==> src/rtl/ex_mem_latch.sv <==
// EX/MEM pipeline register: captures EX results and the WB/M control groups
// for the MEM stage, with synchronous reset, stall (hold) and flush (bubble).
module ex_mem_latch #(
  parameter int unsigned DATA_W = 32,
  parameter int unsigned REG_W  = 5
) (
  input  logic              clk,
  input  logic              rst,
  input  logic              stall,
  input  logic              flush,
  input  logic [1:0]        ctlwb_in,
  input  logic [1:0]        ctlm_in,
  input  logic [DATA_W-1:0] adder_in,
  input  logic [DATA_W-1:0] alu_result_in,
  input  logic [DATA_W-1:0] rdata2_in,
  input  logic [REG_W-1:0]  muxout_in,
  output logic [1:0]        ctlwb_out,
  output logic [1:0]        ctlm_out,
  output logic [DATA_W-1:0] adder_out,
  output logic [DATA_W-1:0] alu_result_out,
  output logic [DATA_W-1:0] rdata2_out,
  output logic [REG_W-1:0]  muxout_out
);

  // Pipeline slot: reset and flush both load an all-zero bubble, stall holds.
  always_ff @(posedge clk) begin
    if (rst || flush) begin
      ctlwb_out      <= 2'b00;
      ctlm_out       <= 2'b00;
      adder_out      <= '0;
      alu_result_out <= '0;
      rdata2_out     <= '0;
      muxout_out     <= '0;
    end else if (!stall) begin
      ctlwb_out      <= ctlwb_in;
      ctlm_out       <= ctlm_in;
      adder_out      <= adder_in;
      alu_result_out <= alu_result_in;
      rdata2_out     <= rdata2_in;
      muxout_out     <= muxout_in;
    end
  end

endmodule

==> config.mk <==
export PLATFORM = ihp-sg13g2
export DESIGN_NAME = ex_mem_latch
export DESIGN_NICKNAME = d
export VERILOG_FILES = /design/src/rtl/ex_mem_latch.sv
export SDC_FILE = /design/constraint.sdc
export NUM_CORES = 1
export LEC_CHECK = 0
export BUFFER_PORTS_ARGS = -buffer_cell sg13g2_buf_2
export CORE_ASPECT_RATIO = 1.2
export CORE_UTILIZATION = 30
export DETAILED_ROUTE_END_ITERATION = 8
export PLACE_DENSITY = 0.52
export SLEW_MARGIN = 15
export SYNTH_ARGS = -nofsm -noshare
export SYNTH_HDL_FRONTEND = slang
export SYNTH_SLANG_ARGS = --single-unit
==> constraint.sdc <==
create_clock -name clk -period 0.8 [get_ports clk]
set_input_delay 0.16 -clock clk [delete_from_list [all_inputs] [get_ports clk]]
set_output_delay 0.16 -clock clk [all_outputs]
set_load 0.02 [all_outputs]
==> results.py, run 1 <==
metrics = {
    "routing": {
        "routed_wl_um": 20300,
        "drt-initial-drc-count": 160,
        "route.detailed.drc": 0,
        "dr.pass1.iters": 4,
        "routedWlPerCell_um": 24.5,
        "ant_nets": 0,
        "vias": 3882,
        "via_per_inst": 4.69,
    },
    "sta": {
        "worst_pin_slew_ns": 0.173,
        "final.setup.tns_ns": 0,
        "hold_viol_final": 0,
        "slew_violations": 0,
        "fmax_mhz": 1320,
        "setup_viol": 0,
        "timing.final.crit_period_ns": 0.756,
        "drv_fanout": 1,
        "timing.hold.ws_ns": 0.0356,
        "rsz0062_at_grt": "true",
        "timing.slew.headroom": 0.931,
        "fin_worst_skew_ns": 0,
        "fin_crit_sh": 0.946,
    },
    "cts": {
        "clockRootBuffer": "buf_8",
        "cts_buffers": 17,
        "clk_latency_ns": 0.30,
        "holdBufCountCts": 0,
        "clk_pin_slew_ns": 0.03,
        "cts.sinks": 105,
        "cts_max_level": 4,
        "cts_tree": "built",
        "clockBufferDepth": 2,
    },
    "floorplan": {
        "die_area_um2": 42000,
        "rows": 48,
        "coreArea_um2": 28000,
        "n_tap_cell": 0,
        "start_util": 0.308,
        "die_w_um": 190,
        "die_y_um": 221,
        "ios": 214,
    },
    "power_and_ir_drop": {
        "ir_worst_vdd_uv": 20000,
        "power_uw": 13100,
        "powerDensity_nw_per_um2": 969,
        "p_switching_uw": 2100,
        "combPwrFrac": 0.085,
        "seqPwrFrac": 0.567,
        "p_clk_frac": 0.348,
        "internal-power_uw": 11000,
        "p_leak_uw": 1.03,
        "switching_share": 0.161,
    },
    "cells_and_area": {
        "fillers": 1639,
        "drive_gt1_frac": 0.453,
        "antenna_cells": 0,
        "fin_nets": 931,
        "area_growth_pct": 55.9,
        "layout_common_cells": "buf_2, nand2_1, nand2b_1, tiehi, buf_8",
        "post-route-cell-area_um2": 13500,
        "layout_commonest_cell": "buf_2",
        "post-route-util": 0.480,
    },
    "synthesis": {
        "synthTopCellsByArea": "dfrbpq_1, nand2b_1, nand2_1, a21oi_2, a21oi_1",
        "synth_top_area_cell": "dfrbpq_1",
        "synth_top_area_share": 0.595,
        "syn_area_per_cell_um2": 18.9,
        "syn_area_um2": 8640,
        "synth_cell_type_count": 11,
        "netlist_instances": 457,
        "ys_seq_elements": 105,
        "yosysSeqAreaShare": 0.595,
        "yosys_warnings": 1,
    },
    "placement": {
        "hpwl_um": 17000,
        "gp_congestion": 0.541,
        "io_buffers": 213,
        "dpl_cell_area_um2": 11600,
    },
    "worst_setup_path": {
        "start_kind": "flip-flop",
        "cp_cell_sequence": "buf_2",
        "cp_slowest_cell": "dfrbpq_1",
        "crit_required_ns": 0.64,
        "end_kind": "output pin",
        "max_stage_delay_ns": 0.19,
        "cp.arrival_ns": 0.60,
        "crit_buf_inv": 1,
        "cp_top_family": "flip-flops",
        "path_class": "flip-flop to output pin",
        "crit_path_max_fanout": 2,
    },
    "global_routing": {
        "grt_pass1_wl_um": 29700,
        "grt_max_degree": 17,
        "grt_pass1_vias": 4183,
        "overflow": 0,
        "grt_use_total": 0.0641,
        "antenna_found_initial": 0,
    },
    "run_status": {
        "violations": "fanout limit",
        "status": "finished with violations",
    },
    "min_path": {
        "hold_class": "primary input to flip-flop",
    },
    "job": {
        "maxCapViolCount": 0,
    },
}
==> per-layer routing <==
metal	global-route usage	up-vias	routed length, µm
Metal1	-	2189	-
Metal2	0.161	1675	11300
Metal3	0.102	18	8860
Metal4	0	0	138
Metal5	0	-	0
==> power by group through the flow <==
stage          combinational [µW]  sequential, µW  clock [µW]
6_report                     1110            7410        4540
5_1_grt                      1200            7420        4880
4_1_cts                       991            7360        4690
3_5_place_dp                  977            7420           0
3_3_place_gp                  967            7410           0
2_1_floorplan                 457            7490           0
==> registers in the layout, indices dropped and copies added (netlist names) <==
name            flops
adder_out          32
alu_result_out     32
ctlm_out            2
muxout_out          5
rdata2_out         32
ctlwb_out           2
==> cell families after synthesis <==
logic type	count (synthesis)	synth area share
other cells	1	0.000840
simple gates	211	0.199
compound gates	105	0.142
buf+inv	35	0.0630
flops	105	0.595
==> through the flow <==
stage / setup WS (ns) / cells
2_1_floorplan: 0.125 / 561
3_3_place_gp: -0.0823 / 803
3_5_place_dp: -0.107 / 803
4_1_cts: 0.000699 / 827
5_1_grt: -0.0196 / 827
6_report: 0.0436 / 827
==> Yosys cell counts <==
cell	n
dfrbpq_1	105
nand2_1	105
nand2b_1	105
a21oi_1	55
a21oi_2	50
buf_2	26
buf_16	6
buf_4	2
buf_1	1
or2_1	1
tiehi	1
==> worst paths after layout <==
kind / slack, ns / start / endpoint / depth (start not counted)
worst max-delay path: 0.04 / alu_result_out[18] / alu_result_out[18] / 1
worst min-delay path: 0.04 / rdata2_in[24] / rdata2_out[24] / 3
worst max register to register: 0.33 / adder_out[31] / adder_out[31] / 2
worst min register to register: 0.29 / rdata2_out[16] / rdata2_out[16] / 2
==> worst min-delay path, stage by stage <==
cell	delay, ns
buf_2	0.06
nand2b_1	0.03
a21oi_1	0.05
==> area by class of cell <==
class,instances,area (µm²),share of cell area
Clock inverter,7,38.1,0.00283
Clock buffer,17,749,0.0556
Timing Repair Buffer,277,3720,0.276
Tie cell,105,762,0.0566
Multi-Input combinational cell,316,2950,0.219
Sequential cell,105,5250,0.390
==> repair_timing <==
item / in CTS / in global routing
setup endpoints to repair: 6 / 66
resized for setup: 12 / 121
setup buffers: 0 / 0
No activity file was read; power rests on OpenSTA's default activity.
==> run 2: changes to the inputs <==
--- a/config.mk
+++ b/config.mk
@@ -7,9 +7,9 @@
 export LEC_CHECK = 0
 export BUFFER_PORTS_ARGS = -buffer_cell sg13g2_buf_2
 export CORE_ASPECT_RATIO = 1.2
-export CORE_UTILIZATION = 30
+export CORE_UTILIZATION = 49
 export DETAILED_ROUTE_END_ITERATION = 8
-export PLACE_DENSITY = 0.52
+export PLACE_DENSITY = 0.79
 export SLEW_MARGIN = 15
 export SYNTH_ARGS = -nofsm -noshare
 export SYNTH_HDL_FRONTEND = slang
==> run 2 against run 1 <==
  * The flow still finishes with violations (fanout limit)
  * Largest power group unchanged
  * Setup slack worse by 0.020 ns
  * Maximum frequency shrank 2.6%
  * Critical path depth stayed put
  * Largest cell class unchanged
  * Register-to-register slack lost 0.05 ns
  * Sequential cell count unchanged
  * Final cell count decreased by 0.48%
==> results.py, run 2 (synthesis results as in run 1) <==
metrics = {
    "run_status": {
        "status": "finished with violations",
        "violations": "fanout limit",
    },
    "cells_and_area": {
        "post-route-cell-area_um2": 12700,
        "drive_gt1_frac": 0.409,
        "antenna_cells": 0,
        "fin_cells": 823,
        "fin_nets": 927,
        "layout_common_cells": "buf_2, nand2_1, nand2b_1, tiehi, dfrbpq_1",
        "layout_commonest_cell": "buf_2",
        "area_growth_pct": 47.3,
        "largest_registers": "adder_out (32), alu_result_out (32), rdata2_out (32)",
    },
    "worst_setup_path": {
        "endpoint": "adder_out[19]",
        "path_class": "flip-flop to output pin",
        "ff2ff_path_depth": 2,
        "start_kind": "flip-flop",
        "cp_slowest_cell": "dfrbpq_1",
        "crit_required_ns": 0.64,
        "cp_top_family": "flip-flops",
        "end_kind": "output pin",
        "cp_cell_sequence": "buf_2",
        "regToRegSetupSlack_ns": 0.28,
        "crit_buf_inv": 1,
        "max_stage_delay_ns": 0.20,
        "critPathLaunch": "adder_out[19]",
        "cp.arrival_ns": 0.62,
        "cp_num_cells": 1,
        "r2r-start": "rdata2_out[26]",
        "crit_path_max_fanout": 2,
        "worst_r2r_endpoint": "rdata2_out[26]",
    },
    "routing": {
        "dr.pass1.iters": 4,
        "routed_wl_um": 20600,
        "vias": 4086,
        "via_per_inst": 4.96,
        "drt-initial-drc-count": 207,
        "routedWlPerCell_um": 25.0,
        "route.detailed.drc": 0,
        "ant_nets": 0,
    },
    "cts": {
        "cts_max_level": 4,
        "clockBufferDepth": 2,
        "cts_setup_buffers": 0,
        "clk_latency_ns": 0.29,
        "clk_pin_slew_ns": 0.03,
        "cts_tree": "built",
        "cts_buffers": 17,
        "cts.sinks": 105,
        "clockRootBuffer": "buf_8",
    },
    "power_and_ir_drop": {
        "p_leak_uw": 0.405,
        "powerDensity_nw_per_um2": 1020,
        "ir_worst_vdd_uv": 18400,
    },
    "global_routing": {
        "grt_pass1_vias": 4142,
        "grt_max_degree": 17,
        "grt_use_total": 0.0939,
        "grt_pass1_wl_um": 29500,
        "antenna_found_initial": 0,
        "overflow": 0,
    },
    "sta": {
        "fin_crit_sh": 0.971,
        "slew_violations": 0,
        "hold_viol_final": 0,
        "drv_fanout": 1,
        "timing.slew.headroom": 0.931,
        "fmax_mhz": 1290,
        "final.setup.tns_ns": 0,
        "worst_pin_slew_ns": 0.173,
        "timing.final.crit_period_ns": 0.777,
        "fin_worst_skew_ns": 0,
        "setup_viol": 0,
        "timing.hold.ws_ns": 0.0421,
    },
    "min_path": {
        "hold_class": "primary input to flip-flop",
        "holdPathStages": 3,
    },
    "placement": {
        "gp_congestion": 0.582,
        "dpl.cell_count": 799,
        "hpwl_um": 16800,
        "dpl_cell_area_um2": 11500,
        "io_buffers": 213,
    },
    "floorplan": {
        "coreArea_um2": 17400,
        "die_area_um2": 28200,
        "start_util": 0.497,
        "rows": 38,
        "n_tap_cell": 0,
        "die_w_um": 156,
        "ios": 214,
        "die_y_um": 180,
    },
    "job": {
        "maxCapViolCount": 0,
    },
}
==> run 2: cell types whose count changed in the layout (fill, tap and decap cells not counted), sizes merged <==
cell  before  now
buf      294  290
==> run 2: worst min-delay path by stage <==
| stage | startpoint | endpoint | slack (ns) |
|---|---|---|---|
| after global placement | ctlm_out[0] | ctlm_out[0] | 0.28 |
| final | muxout_in[0] | muxout_out[0] | 0.04 |
| after floorplan | adder_in[31] | adder_out[31] | 0.27 |
| after detailed placement | alu_result_out[8] | alu_result_out[8] | 0.29 |
| after global routing | adder_in[30] | adder_out[30] | 0.02 |
| after CTS | rdata2_in[27] | rdata2_out[27] | 0.02 |
==> run 2: cell type report <==
class                           instances  area, µm²
Clock inverter                          7       38.1
Sequential cell                       105       5190
Timing Repair Buffer                  273       3040
Fill cell                             752       4650
Clock buffer                           17        749
Multi-Input combinational cell        316       2950
Tie cell                              105        762
==> run 2: what timing repair did <==
item | CTS | global route
setup endpoints to repair | 1 | 28
hold buffers | 0 | 0
resized for setup | 2 | 54
==> run 2: through the flow <==
stage | total power (µW) | setup slack [ns] | util
2_1_floorplan | 7950 | 0.125 | -
3_3_place_gp | 8330 | -0.0337 | 0.660
3_5_place_dp | 8360 | -0.0841 | 0.660
4_1_cts | 12900 | 0.00995 | 0.707
5_1_grt | 13300 | -0.0122 | 0.733
6_report | 12900 | 0.0231 | 0.733
==> run 2: routing by layer <==
metal | up-vias | routed length [µm] | GRT usage
Metal5 | - | 0 | 0
Metal4 | 0 | 467 | 0
Metal3 | 77 | 8140 | 0.134
Metal2 | 1827 | 11900 | 0.253
Metal1 | 2182 | - | -
==> run 2: report_power, final <==
part	switching (µW)	total, µW	internal [µW]
Combinational	510	1020	511
Clock	1500	4520	3020
Sequential	66.1	7380	7310
==> run 3: changes to the inputs <==
--- a/config.mk
+++ b/config.mk
@@ -5,11 +5,12 @@
 export SDC_FILE = /design/constraint.sdc
 export NUM_CORES = 1
 export LEC_CHECK = 0
+export ABC_AREA = 1
 export BUFFER_PORTS_ARGS = -buffer_cell sg13g2_buf_2
 export CORE_ASPECT_RATIO = 1.2
-export CORE_UTILIZATION = 49
+export CORE_UTILIZATION = 53
 export DETAILED_ROUTE_END_ITERATION = 8
-export PLACE_DENSITY = 0.79
+export PLACE_DENSITY = 0.81
 export SLEW_MARGIN = 15
 export SYNTH_ARGS = -nofsm -noshare
 export SYNTH_HDL_FRONTEND = slang
==> run 3 against run 2 <==
  * The flow still finishes with violations (fanout limit)
  * Clock power is essentially flat
  * Sequential cell count unchanged
  * First-iteration DRC count decreased by 37%
  * Register-to-register slack barely moved
  * Non-clock buffer count rose by 6
  * Largest power group unchanged
==> results.py, run 3 <==
metrics = {
    "run_status": {
        "status": "finished with violations",
        "violations": "fanout limit",
    },
    "min_path": {
        "min_to": "rdata2_out[6]",
        "holdPathStages": 4,
        "hold_class": "primary input to flip-flop",
        "min_from": "rdata2_in[6]",
    },
    "worst_setup_path": {
        "r2r-start": "alu_result_out[11]",
        "max_stage_delay_ns": 0.20,
        "ff2ff_path_depth": 4,
        "worst_r2r_endpoint": "alu_result_out[11]",
        "start_kind": "flip-flop",
        "cp_slowest_cell": "dfrbpq_1",
        "regToRegSetupSlack_ns": 0.28,
        "path_class": "flip-flop to output pin",
        "cp_top_family": "flip-flops",
        "crit_path_max_fanout": 2,
        "cp.arrival_ns": 0.60,
        "crit_required_ns": 0.64,
        "end_kind": "output pin",
        "cp_cell_sequence": "buf_2",
        "crit_buf_inv": 1,
    },
    "synthesis": {
        "syn_area_um2": 10800,
        "synth_xor_area_frac": 0,
        "synth-simple-area-share": 0.333,
        "synth_compound_area_frac": 0,
        "yosysSeqAreaShare": 0.474,
        "synth_top_area_cell": "dfrbpq_1",
        "synth_top_area_share": 0.474,
        "synth_flop_cell": "dfrbpq_1",
        "yosysMostFrequentCell": "nand2_1",
        "netlist_instances": 773,
        "synth_cell_type_count": 12,
        "syn_area_per_cell_um2": 14.0,
        "synthMuxAreaShare": 0,
        "synthTopCellsByCount": "nand2_1, inv_1, dfrbpq_1, nor2b_1",
        "synth_comb_area_leader": "simple AND/OR/NAND/NOR gates",
        "synthTopCellsByArea": "dfrbpq_1, nand2_1, inv_1, nor2b_2, nand2_2",
        "ys_seq_elements": 105,
        "yosys_warnings": 1,
    },
    "sta": {
        "worst_pin_slew_ns": 0.185,
        "slew_violations": 0,
        "setup_viol": 0,
        "fin_crit_sh": 0.947,
        "fmax_mhz": 1320,
        "final.setup.tns_ns": 0,
        "fin_worst_skew_ns": 0,
        "rsz0062_at_grt": "false",
        "timing.slew.headroom": 0.926,
        "hold_viol_final": 0,
        "timing.final.crit_period_ns": 0.758,
        "drv_fanout": 1,
    },
    "global_routing": {
        "antenna_found_initial": 0,
        "overflow": 0,
        "grt_max_degree": 17,
        "grt_pass1_wl_um": 31400,
        "grt_use_total": 0.0875,
        "grt_pass1_vias": 4991,
    },
    "cells_and_area": {
        "layout_common_cells": "nand2_1, buf_2, inv_1",
        "drive_gt1_frac": 0.334,
        "largest_registers": "adder_out (32), alu_result_out (32), rdata2_out (32)",
        "area_growth_pct": 32.8,
        "post-route-util": 0.714,
        "post-route-cell-area_um2": 14400,
        "layout_commonest_cell": "nand2_1",
        "antenna_cells": 0,
        "fin_nets": 1249,
        "fillers": 1043,
        "multiInputGateArea_um2": 3610,
        "register_area_um2": 5160,
    },
    "routing": {
        "ant_nets": 0,
        "routed_wl_um": 21100,
        "route.detailed.drc": 0,
        "via_per_inst": 4.19,
        "vias": 4801,
        "dr.pass1.iters": 6,
        "routedWlPerCell_um": 18.4,
        "drt-initial-drc-count": 130,
    },
    "job": {
        "maxCapViolCount": 0,
    },
    "floorplan": {
        "die_area_um2": 31700,
        "n_tap_cell": 0,
        "die_y_um": 192,
        "rows": 41,
        "die_w_um": 166,
        "start_util": 0.538,
        "coreArea_um2": 20200,
        "ios": 214,
    },
    "cts": {
        "clk_latency_ns": 0.29,
        "clk_pin_slew_ns": 0.03,
        "holdBufCountCts": 0,
        "cts_tree": "built",
        "cts.sinks": 105,
        "cts_max_level": 4,
        "cts_buffers": 17,
        "clockRootBuffer": "buf_8",
        "clockBufferDepth": 2,
    },
    "placement": {
        "io_buffers": 213,
        "hpwl_um": 17700,
        "gp_congestion": 0.568,
        "dpl_cell_area_um2": 13400,
    },
    "power_and_ir_drop": {
        "ir_worst_vdd_uv": 14600,
        "p_leak_uw": 0.451,
        "powerDensity_nw_per_um2": 931,
    },
}
[run 3: changes by cell type after synthesis, sizes merged]
cell	previous run	this run
inv	0	211
a21oi	105	0
or2	1	0
nor2	0	1
nand2	105	315
nor2b	0	105
nand2b	105	0
[run 3: timing repair]
item / CTS / global route
setup buffers: 0 / 0
resized for setup: 0 / 23
endpoints found under the setup margin: 0 / 13
[run 3: area by class of cell]
type,count,share of cell area
clock buffers,17,0.0520
clock inverters,7,0.00265
inverters,211,0.0806
multi-input cells,421,0.251
flip-flops and latches,105,0.358
tie cells,105,0.0529
repair buffers,279,0.203
[run 3: cells by family (layout without fill, tap and decap cells)]
logic type | Yosys count | in the layout
AND/OR/NAND/NOR | 421 | 421
buffers and inverters | 246 | 514
flip-flops | 105 | 105
other | 1 | 105
[run 3: worst register-to-register path: stages, from the launching register on]
cell and delay [ns]:
dfrbpq_2 0.20, inv_1 0.04, nand2_1 0.03, nand2_1 0.05, nor2b_1 0.08
[run 3: through the flow]
step                hold WS (ns)  worst slack (ns)  total power (µW)  std cells
global placement           0.326           -0.0823              8860       1120
CTS                       0.0687            0.0160             13500       1145
detailed placement         0.329            -0.259              8880       1121
floorplan                  0.315             0.121              8450        877
global route              0.0648         0.0000595             13900       1145
finish                    0.0899            0.0420             13400       1145
[run 3: worst max path at each step]
stage / start / to / slack (ns) / cells after the start
floorplan: rst / adder_out[0] / 0.12 / 6
global placement: rst / adder_out[21] / -0.08 / 6
detailed placement: rst / muxout_out[4] / -0.26 / 7
CTS: adder_out[2] / adder_out[2] / 0.02 / 1
global route: adder_out[29] / adder_out[29] / 0.00006 / 1
finish: adder_out[8] / adder_out[8] / 0.04 / 1
[run 3: where the power goes]
part           internal (µW)  switching, µW
registers               7370           69.1
logic                    717            713
clock network           3020           1530
total                  11100           2310
[run 3: layer usage]
| metal | up-vias | share of wire | routed length, µm | global-route usage |
|---|---|---|---|---|
| Metal5 | - | 0 | 0 | 0 |
| Metal1 | 2825 | - | - | - |
| Metal3 | 21 | 0.43 | 9130 | 0.137 |
| Metal4 | 0 | 0.0053 | 112 | 0 |
| Metal2 | 1955 | 0.56 | 11900 | 0.220 |
